`src/rtl/outline_drawer.sv`:
```
// rtl/outline_drawer.sv - walks a triangle/square outline, one Bresenham pixel per handshake
module outline_drawer #(
   parameter int width  = 4,
   parameter int height = 3
) (
   input  logic                           clk,
   input  logic                           rst_n,
   input  logic [4*(width+height)-1:0]    points,
   input  logic                           shape,
   input  logic                           in_valid,
   output logic                           in_ready,
   output logic [width-1:0]               pix_x,
   output logic [height-1:0]              pix_y,
   output logic                           pix_valid,
   input  logic                           pix_ready,
   output logic                           busy,
   output logic                           done
);

   localparam int vw = width + height;
   localparam int aw = width + 3;
   localparam logic [width-1:0]     one_x = 1;
   localparam logic [height-1:0]    one_y = 1;
   localparam logic signed [aw-1:0] zero  = '0;

   typedef enum logic [1:0] {st_idle, st_load, st_emit, st_done} state_t;

   state_t                 state, state_next;
   logic [4*vw-1:0]        pts;
   logic                   sq;
   logic [1:0]             edge_idx, last_idx, nxt_idx;
   logic [width-1:0]       cur_x, end_x, nx;
   logic [height-1:0]      cur_y, end_y, ny;
   logic signed [aw-1:0]   dx, dy, err, e2, nerr;
   logic                   sx_neg, sy_neg, degen;
   logic                   step_x, step_y, fin;

   logic [vw-1:0]          verts [4];
   logic [vw-1:0]          start_v, end_v;
   logic signed [aw-1:0]   ddx, ddy;

   function automatic logic signed [aw-1:0] ext_x(input logic [width-1:0] v);
      return signed'({{(aw-width){1'b0}}, v});
   endfunction

   function automatic logic signed [aw-1:0] ext_y(input logic [height-1:0] v);
      return signed'({{(aw-height){1'b0}}, v});
   endfunction

   always_comb begin
      for (int i = 0; i < 4; i++) verts[i] = pts[i*vw +: vw];
      last_idx = sq ? 2'd3 : 2'd2;
      nxt_idx  = (edge_idx == last_idx) ? 2'd0 : edge_idx + 2'd1;
      start_v  = verts[edge_idx];
      end_v    = verts[nxt_idx];
      ddx      = ext_x(end_v[width-1:0]) - ext_x(start_v[width-1:0]);
      ddy      = ext_y(end_v[vw-1:width]) - ext_y(start_v[vw-1:width]);
   end

   // Bresenham step from the current pixel; fin marks the edge's end (or a zero-length edge)
   always_comb begin
      e2     = err <<< 1;
      step_x = (e2 >= dy);
      step_y = (e2 <= dx);
      nerr   = err + (step_x ? dy : zero) + (step_y ? dx : zero);
      nx     = cur_x;
      ny     = cur_y;
      if (step_x) nx = sx_neg ? cur_x - one_x : cur_x + one_x;
      if (step_y) ny = sy_neg ? cur_y - one_y : cur_y + one_y;
      fin    = degen || (nx == end_x && ny == end_y);
   end

   always_comb begin
      state_next = state;
      case (state)
         st_idle: if (in_valid) state_next = st_load;
         st_load: state_next = st_emit;
         st_emit: if (pix_ready && fin)
                     state_next = (edge_idx == last_idx) ? st_done : st_load;
         st_done: state_next = st_idle;
         default: state_next = st_idle;
      endcase
   end

   always_ff @(posedge clk) begin
      if (!rst_n) begin
         state    <= st_idle;
         pts      <= '0;
         sq       <= 1'b0;
         edge_idx <= 2'd0;
         cur_x    <= '0;
         cur_y    <= '0;
         end_x    <= '0;
         end_y    <= '0;
         dx       <= '0;
         dy       <= '0;
         err      <= '0;
         sx_neg   <= 1'b0;
         sy_neg   <= 1'b0;
         degen    <= 1'b0;
      end else begin
         state <= state_next;
         case (state)
            st_idle: if (in_valid) begin
               pts      <= points;
               sq       <= shape;
               edge_idx <= 2'd0;
            end
            st_load: begin
               cur_x  <= start_v[width-1:0];
               cur_y  <= start_v[vw-1:width];
               end_x  <= end_v[width-1:0];
               end_y  <= end_v[vw-1:width];
               dx     <= (ddx < 0) ? -ddx : ddx;
               dy     <= (ddy < 0) ? ddy : -ddy;
               err    <= ((ddx < 0) ? -ddx : ddx) + ((ddy < 0) ? ddy : -ddy);
               sx_neg <= !(ddx > 0);
               sy_neg <= !(ddy > 0);
               degen  <= (start_v == end_v);
            end
            st_emit: if (pix_ready) begin
               if (fin) begin
                  if (edge_idx != last_idx) edge_idx <= edge_idx + 2'd1;
               end else begin
                  cur_x <= nx;
                  cur_y <= ny;
                  err   <= nerr;
               end
            end
            default: ;
         endcase
      end
   end

   assign in_ready  = rst_n && (state == st_idle);
   assign busy      = (state != st_idle);
   assign pix_valid = (state == st_emit);
   assign done      = (state == st_done);
   assign pix_x     = cur_x;
   assign pix_y     = cur_y;

endmodule

```
`config.mk`:
```
export PLATFORM = ihp-sg13g2
export DESIGN_NAME = outline_drawer
export DESIGN_NICKNAME = d
export VERILOG_FILES = /design/src/rtl/outline_drawer.sv
export SDC_FILE = /design/constraint.sdc
export NUM_CORES = 1
export LEC_CHECK = 0
export BUFFER_PORTS_ARGS = -buffer_cell sg13g2_buf_2
export CORE_MARGIN = 20
export CORE_UTILIZATION = 52
export CTS_CLUSTER_SIZE = 4
export DETAILED_ROUTE_END_ITERATION = 8
export PLACE_DENSITY = 0.71
export SKIP_CTS_REPAIR_TIMING = 1
export SLEW_MARGIN = 20
export SYNTH_ARGS = -nofsm -noshare
export SYNTH_HDL_FRONTEND = slang
export SYNTH_SLANG_ARGS = --single-unit
export TNS_END_PERCENT = 10
```
`constraint.sdc`:
```
create_clock -name clk -period 2.2 [get_ports clk]
set_input_delay 0.44 -clock clk [delete_from_list [all_inputs] [get_ports clk]]
set_output_delay 0.44 -clock clk [all_outputs]
set_load 0.02 [all_outputs]
```
==> impl_metrics.ini, run 1 <==
[critical_path]
crit_type = flop to flop
required_ns = 2.41
arrival_ns = 2.28
rr_worst_depth = 14
start_kind = flop
endpoint_kind = flop
critPathMaxFanout = 8

[min_path]
hold_path_class = primary input to flop
hold_depth = 3

[clock_network]
clock_latency_ns = 0.33
cts.sinks = 64
cts_buffer_depth = 2
cts.clk_slew.worst_paths_ns = 0.03
numCtsBuffers = 17
cts-root-buf = buf_4
h-tree-depth = 4
cts_tree = built

[logic_synthesis]
syn_area_mm2 = 0.009390
syn_area_per_cell_um2 = 13.71
yosysWarnings = 1
synth_seq_area_share = 0.3339
ys_ff_latch = 64
synth_top_area_frac = 0.3339
synth.distinct_cells = 37
synth_top_flop_cell = dfrbpq_1
yosys.area.top_type = dfrbpq_1
syn_inst = 685
synth_area_leaders = dfrbpq_1, a21oi_1, nand2_1

[floorplanning]
fp-row-count = 34
die_h_um = 174.4
dieWidth_um = 174.4
ios = 44
coreArea_mm2 = 0.01721
die-area_mm2 = 0.03041
initial_core_util = 0.5455
tapCellCount = 0

[sta]
fin_crit_ns = 2.075
worst_slew_pin_slew_ns = 0.2764
setup_violations = 0
drv_fanout = 1
period_share = 0.9430
max_slew_margin = 0.8898
slew_violations = 0
fin_tns_setup_ns = 0
finalClockSkew_ns = 0.003038
hold_violations = 0
max_freq_ghz = 0.4820

[drt]
wl_metal2_mm = 11.32
wl_metal3_mm = 7.588
drt_first_pass_iters = 5
ant_nets = 0
drc_errors = 0
wl_mm = 20.02
top_layer = Metal5
wl_per_cell_um = 23.58
routed_via_density = 6.164
vias = 5233
wl_metal4_mm = 1.088
drt-initial-drc-count = 311

[run_status]
outcome = complete, but fails checks
violations = max-fanout violations

[global_route]
grt_max_degree = 17
overflow = 0
antenna_found_initial = 0
grt.total_usage = 0.08844
grt_first_pass_wirelength_mm = 31.59
first_global_vias = 4938

[run]
cap_violations = 0

[power]
power_mw = 3.385
leakage_nw = 442.8
ir_drop_mv = 11.21
powerDensity_mw_per_mm2 = 313.1

[cells_and_area]
syn_to_final_growth_pct = 15.15
nets = 884
fin_util = 0.6282
instances_no_fill = 849
antenna_cells = 0
drive_gt1_frac = 0.1154

[placement]
hpwl_mm = 16.17
dp.cells = 820
gp_congestion = 0.5143
numPortBuffers = 43
[final timing paths]
| kind | start | end | slack (ns) |
|---|---|---|---|
| worst max-delay path | sq | err[5] | 0.13 |
| worst min-delay path | points[8] | pts[8] | 0.28 |
| worst max register to register | sq | err[5] | 0.13 |
| worst min register to register | end_y[1] | end_y[1] | 0.31 |
[state kept, by name, indices dropped and copies added (netlist names), 3 cells and up]
register  count
pts          28
err           6
dx            4
dy            4
end_x         4
pix_x         4
end_y         3
pix_y         3
[cell usage in the layout (no fill, tap or decap), types with 19 or more instances in the layout]
master,netlist,routed
buf_1,34,88
nand3_1,45,45
o21ai_1,52,52
xnor2_1,24,24
a22oi_1,19,19
inv_1,30,29
dfrbpq_1,64,59
buf_2,10,53
tiehi,1,64
nor2_1,69,68
nand2_1,70,69
nand2b_1,27,27
a21oi_1,63,63
[Yosys cell counts (3+ instances only)]
cell type / n
nand2_1: 70
nor2_1: 69
dfrbpq_1: 64
a21oi_1: 63
o21ai_1: 52
nand3_1: 45
buf_1: 34
inv_1: 30
nand2b_1: 27
xnor2_1: 24
a22oi_1: 19
a21o_1: 18
nor2b_1: 16
mux2_1: 15
and2_1: 14
nor3_1: 14
a221oi_1: 12
buf_4: 11
or2_1: 11
buf_2: 10
nand4_1: 10
mux4_1: 9
xor2_1: 9
nand3b_1: 7
a21oi_2: 6
buf_8: 6
and3_1: 4
and4_1: 3
or3_1: 3
[critical path, cell delays in order (launching register included)]
cell	delay [ns]
dfrbpq_2	0.23
buf_2	0.15
mux2_1	0.18
mux4_1	0.24
buf_1	0.10
nor2_2	0.09
a22oi_1	0.09
mux2_1	0.14
mux2_1	0.17
nor2_1	0.11
a21oi_2	0.06
a21o_2	0.16
a21oi_2	0.08
or2_1	0.09
nand3_1	0.08
[logic make-up after synthesis]
kind of cell / Yosys count / share of synthesized area
other: 1 / 0.0007730
AOI/OAI and AO/OA: 171 / 0.1868
muxes: 24 / 0.06551
and+or+nand+nor: 301 / 0.2765
buffers and inverters: 91 / 0.08542
xor gates and xnor gates: 33 / 0.05102
DFF: 64 / 0.3339
[power by group]
group,switching (mW),internal [mW]
Sequential,0.0556,1.67
Clock,0.333,0.547
Combinational,0.447,0.329
[layer usage]
| layer | up-vias | GRT usage |
|---|---|---|
| Metal3 | 189 | 0.1181 |
| Metal5 | - | 0 |
| Metal2 | 2355 | 0.2496 |
| Metal1 | 2686 | - |
| Metal4 | 3 | 0.002359 |
[cell type report]
type | instances | area, um2
fill | 960 | 6399
multi-input combinational | 529 | 5460
sequential | 64 | 3144
timing repair buffer | 145 | 1187
tie | 64 | 464.5
clock buffer | 17 | 391.9
inverter | 30 | 165.1
[per-stage QoR]
step / setup slack, ns / area, um2 / hold slack [ns]
after floorplan: 0.3019 / 9847 / 0.2781
after global placement: 0.08623 / 10290 / 0.3006
after detailed placement: -0.02367 / 10290 / 0.3067
after CTS: -0.02959 / 10690 / 0.2613
after global routing: -0.02315 / 10810 / 0.2478
final: 0.1254 / 10810 / 0.2782
Power figures use the tool's default switching activity.
==> run 2, diff against run 1 <==
CORE_UTILIZATION = 28   (was 52)
CTS_CLUSTER_SIZE = default   (was 4)
PLACE_DENSITY = default   (was 0.71)
==> run 2 against run 1 <==
  * The flow still finishes with violations (max-fanout violations)
  * First-iteration DRC count decreased by 35%
  * Clock skew increased by 0.0011 ns
  * Combinational power increased by 0.8%
  * Global-route usage decreased by 3.4 points
  * Worst setup slack improved by 0.0070 ns
  * Wire length decreased by 2.1%
  * Critical path type unchanged
  * Register-to-register slack about the same
  * Total power increased by 18%
==> impl_metrics.ini, run 2 (synthesized netlist as in run 1, its figures left out) <==
[drt]
wl_mm = 19.59
wl_metal3_mm = 8.879
vias = 4999
wl_per_cell_um = 22.73
ant_nets = 0
drc_errors = 0
routed_via_density = 5.799
wl_metal2_mm = 10.49
drt-initial-drc-count = 201
wl_metal4_um = 225
drt_first_pass_iters = 4

[global_route]
antenna_found_initial = 0
grt_max_degree = 17
first_global_vias = 5184
grt.total_usage = 0.05463
grt_first_pass_wirelength_mm = 31.69
overflow = 0

[cells_and_area]
antenna_cells = 0
largest_register_ffs = 28
drive_gt1_frac = 0.1125
nets = 897
reg_top3 = pts x28, err x6
largest-register = pts
final_cell_mix = buf_1, nand2_1, nor2_1
syn_to_final_growth_pct = 20.33
layout_commonest_cell = buf_1

[sta]
max_slew_margin = 0.9005
worst_slew_pin_slew_ns = 0.2495
rsz0062_at_grt = yes
slew_violations = 0
setup_violations = 0
hold_violations = 0
period_share = 0.9398
drv_fanout = 1
finalClockSkew_ns = 0.004188
fin_crit_ns = 2.068
whs_ns = 0.2993
max_freq_ghz = 0.4836

[floorplanning]
ios = 44
tapCellCount = 0
die_h_um = 223.1
coreArea_mm2 = 0.03249
die-area_mm2 = 0.04978
fp-row-count = 47
dieWidth_um = 223.1
initial_core_util = 0.2890

[power]
powerDensity_mw_per_mm2 = 354.4
ir_drop_mv = 12.02
power_mw = 4.004
leakage_nw = 1361

[critical_path]
crit_type = flop to flop
start_kind = flop
endpoint_kind = flop
required_ns = 2.37
critPathMaxFanout = 8
arrival_ns = 2.24

[clock_network]
h-tree-depth = 4
cts-root-buf = buf_8
cts_buffer_depth = 2
cts.clk_slew.worst_paths_ns = 0.03
numCtsBuffers = 17
cts_tree = built
clock_latency_ns = 0.29
cts.sinks = 64

[placement]
numPortBuffers = 43
gp_congestion = 0.5250
hpwl_mm = 15.94

[run]
cap_violations = 0

[min_path]
hold_path_class = flop to flop

[run_status]
violations = max-fanout violations
outcome = complete, but fails checks
-- run 2: routing by layer --
layer   track usage  part of all wire
Metal5            0                 0
Metal4            0             0.011
Metal3      0.09131              0.45
Metal2       0.1312              0.54
-- run 2: stage by stage --
| step | instances | worst slack (ns) | cell area [um2] | utilization | TNS, ns |
|---|---|---|---|---|---|
| floorplan | 748 | 0.3019 | 9847 | - | 0 |
| global placement | 839 | 0.02159 | 10480 | 0.3226 | 0 |
| detailed placement | 839 | -0.01420 | 10480 | 0.3226 | -0.01420 |
| CTS | 856 | -0.02865 | 11230 | 0.3457 | -0.06316 |
| global route | 862 | -0.03280 | 11300 | 0.3477 | -0.05732 |
| finish | 862 | 0.1324 | 11300 | 0.3477 | 0 |
-- run 2: worst paths after layout --
path	depth (start not counted)	start	slack [ns]	endpoint
setup / recovery	13	sq	0.13	err[5]
hold / removal	1	state[0]	0.30	state[0]
setup reg to reg	13	sq	0.13	err[5]
hold reg to reg	1	state[0]	0.30	state[0]
-- run 2: worst max-delay path: stages, from the launching register on --
cell and delay, ns:
dfrbpq_1 0.20, buf_2 0.14, mux2_1 0.18, mux4_1 0.25
nand2b_1 0.16, mux2_1 0.15, mux2_1 0.11, mux2_1 0.17
nor2_1 0.10, a21oi_2 0.05, a21o_2 0.16, a21oi_2 0.10
or2_1 0.10, nand3_1 0.06
-- run 2: report_power, final --
part           switching (mW)  internal [mW]
registers              0.0488           1.67
clock network           0.413           1.09
logic                   0.452          0.330
-- run 2: area by class of cell --
class                   instances  area, um2
fillers                      2218      21190
multi-input cells             529       5460
flip-flops and latches         64       3139
repair buffers                158       1323
clock buffers                  17      749.3
tie cells                      64      464.5
inverters                      30      163.3
==> run 3, diff against run 2 <==
REMOVE_ABC_BUFFERS = 1   (was default)
SETUP_SLACK_MARGIN = 0.3   (was default)
==> run 3 against run 2 <==
  * The run still ends with max-fanout violations unresolved
  * Clock power is essentially flat
  * Sequential power is essentially flat
  * Die area stayed put
  * Via count grew 1.0%
  * Hold slack improved by 0.0047 ns
  * Clock skew rose by 0.00060 ns
  * Maximum frequency is 1.7% higher
  * Global-route usage down 0.14 points
==> impl_metrics.ini, run 3 (synthesized netlist as in run 1, its figures left out) <==
[sta]
setup_violations = 0
rsz0062_at_grt = yes
fin_tns_setup_ns = 0
finalClockSkew_ns = 0.004787
worst_slew_pin_slew_ns = 0.3044
drv_fanout = 1
fin_ws_ns = 0.1664
max_freq_ghz = 0.4917
slew_violations = 0
fin_crit_ns = 2.034
hold_violations = 0
max_slew_margin = 0.8786
period_share = 0.9244

[cells_and_area]
nets = 902
largest_register_ffs = 28
antenna_cells = 0
largest-register = pts
fill_cells = 2166
drive_gt1_frac = 0.1234
fin_util = 0.3486
reg_top3 = pts x28, err x6
instances_no_fill = 867
layout_commonest_cell = buf_1
syn_to_final_growth_pct = 20.62
final_cell_mix = buf_1, nand2_1, nor2_1

[drt]
wl_metal3_mm = 9.270
drt-initial-drc-count = 223
wl_metal2_mm = 9.871
vias = 5051
ant_nets = 0
drc_errors = 0
wl_per_cell_um = 22.57
wl_metal4_um = 426
wl_mm = 19.57
routed_via_density = 5.826
drt_first_pass_iters = 4

[power]
power.share.clock = 0.376
power_mw = 4.025
pwr-share-comb = 0.195
powerDensity_mw_per_mm2 = 355.4
ir_drop_mv = 10.40
leakage_nw = 1369
p_seq_frac = 0.430
p_int_mw = 3.100
swShare = 0.2295
power.switching_uw = 923.6

[global_route]
grt.total_usage = 0.05321
grt_max_degree = 17
grt_first_pass_wirelength_mm = 31.08
overflow = 0
antenna_found_initial = 0
first_global_vias = 5144

[clock_network]
numCtsBuffers = 17
clock_latency_ns = 0.29
cts_tree = built
cts.sinks = 64
cts-root-buf = buf_8
cts_buffer_depth = 2
h-tree-depth = 4
cts.clk_slew.worst_paths_ns = 0.03

[critical_path]
crit_top_cell = mux2_1
r2r_start = sq
critical_path_buf_inv_count = 1
rr_endpoint = err[5]
required_ns = 2.36
crit_type = flop to flop
arrival_ns = 2.19
rr_worst_depth = 13
worstPathCellList = buf_2 > mux2_1 > mux4_1 > nand2b_1 > mux2_1 > mux2_1 > mux2_1 > nor2_1 > a21oi_2 > a21o_2 > a21oi_2 > or2_1 > nand3_1
endpoint_kind = flop
cpLargestDelayFamily = multiplexers
slowest_stage = mux4_1
start_kind = flop
max_stage_delay_ns = 0.25
critPathMaxFanout = 6
ff2ff_setup_slack_ns = 0.17

[placement]
numPortBuffers = 43
place_ws_ns = -0.02836
gp_congestion = 0.5188
dp.cells = 825
hpwl_mm = 15.40

[floorplanning]
ios = 44
die_h_um = 223.1
dieWidth_um = 223.1
tapCellCount = 0
initial_core_util = 0.2890
fp-row-count = 47
coreArea_mm2 = 0.03249
die-area_mm2 = 0.04978

[run]
cap_violations = 0

[min_path]
hold_start = pts[9]
hold-path-endpoint = pts[9]
hold_depth = 2
hold_path_class = flop to flop

[run_status]
outcome = complete, but fails checks
violations = max-fanout violations
==> run 3: changes by cell type in the layout (fill, tap and decap cells not counted), sizes merged <==
cell / delta
buf: +5
==> run 3: tightest hold or removal path, cell delays in order, from the launching register on <==
cell and delay [ns]:
dfrbpq_1 0.17, nand2_1 0.04, a21oi_1 0.05
==> run 3: area by class of cell <==
cell class / count / area (um2) / share of cell area
Clock buffer: 17 / 749.3 / 0.06616
Inverter: 30 / 163.3 / 0.01442
Multi-Input combinational cell: 529 / 5467 / 0.4827
Tie cell: 64 / 464.5 / 0.04101
Timing Repair Buffer: 163 / 1328 / 0.1173
Sequential cell: 64 / 3153 / 0.2784
==> run 3: power groups by stage <==
stage / registers [mW] / clock network (mW) / logic, mW
after global routing: 1.74 / 1.59 / 0.869
after detailed placement: 1.74 / 0 / 0.742
final: 1.73 / 1.51 / 0.784
after floorplan: 1.73 / 0 / 0.499
after CTS: 1.73 / 1.54 / 0.747
after global placement: 1.74 / 0 / 0.737
==> run 3: through the flow <==
step / hold slack, ns / area [um2]
2_1_floorplan: 0.2781 / 9208
3_3_place_gp: 0.2930 / 10310
3_5_place_dp: 0.2981 / 10310
4_1_cts: 0.2978 / 11060
5_1_grt: 0.3067 / 11330
6_report: 0.3040 / 11330
==> run 3: how the worst max path moves through the flow <==
| stage | start | end | slack, ns | cells past startpoint |
|---|---|---|---|---|
| 2_1_floorplan | edge_idx[0] | err[3] | -0.06 | 12 |
| 3_3_place_gp | dx[2] | err[5] | 0.09 | 13 |
| 3_5_place_dp | edge_idx[0] | err[5] | -0.03 | 13 |
| 4_1_cts | edge_idx[0] | err[5] | -0.05 | 13 |
| 5_1_grt | err[3] | err[5] | 0.03 | 15 |
| 6_report | sq | err[5] | 0.17 | 13 |
==> run 3: metal layers <==
layer   share of wire  GRT usage  up-vias
Metal1              -          -     2722
Metal4          0.022          0        0
Metal2           0.50     0.1216     2237
Metal5              0          0        -
Metal3           0.47    0.09383       92
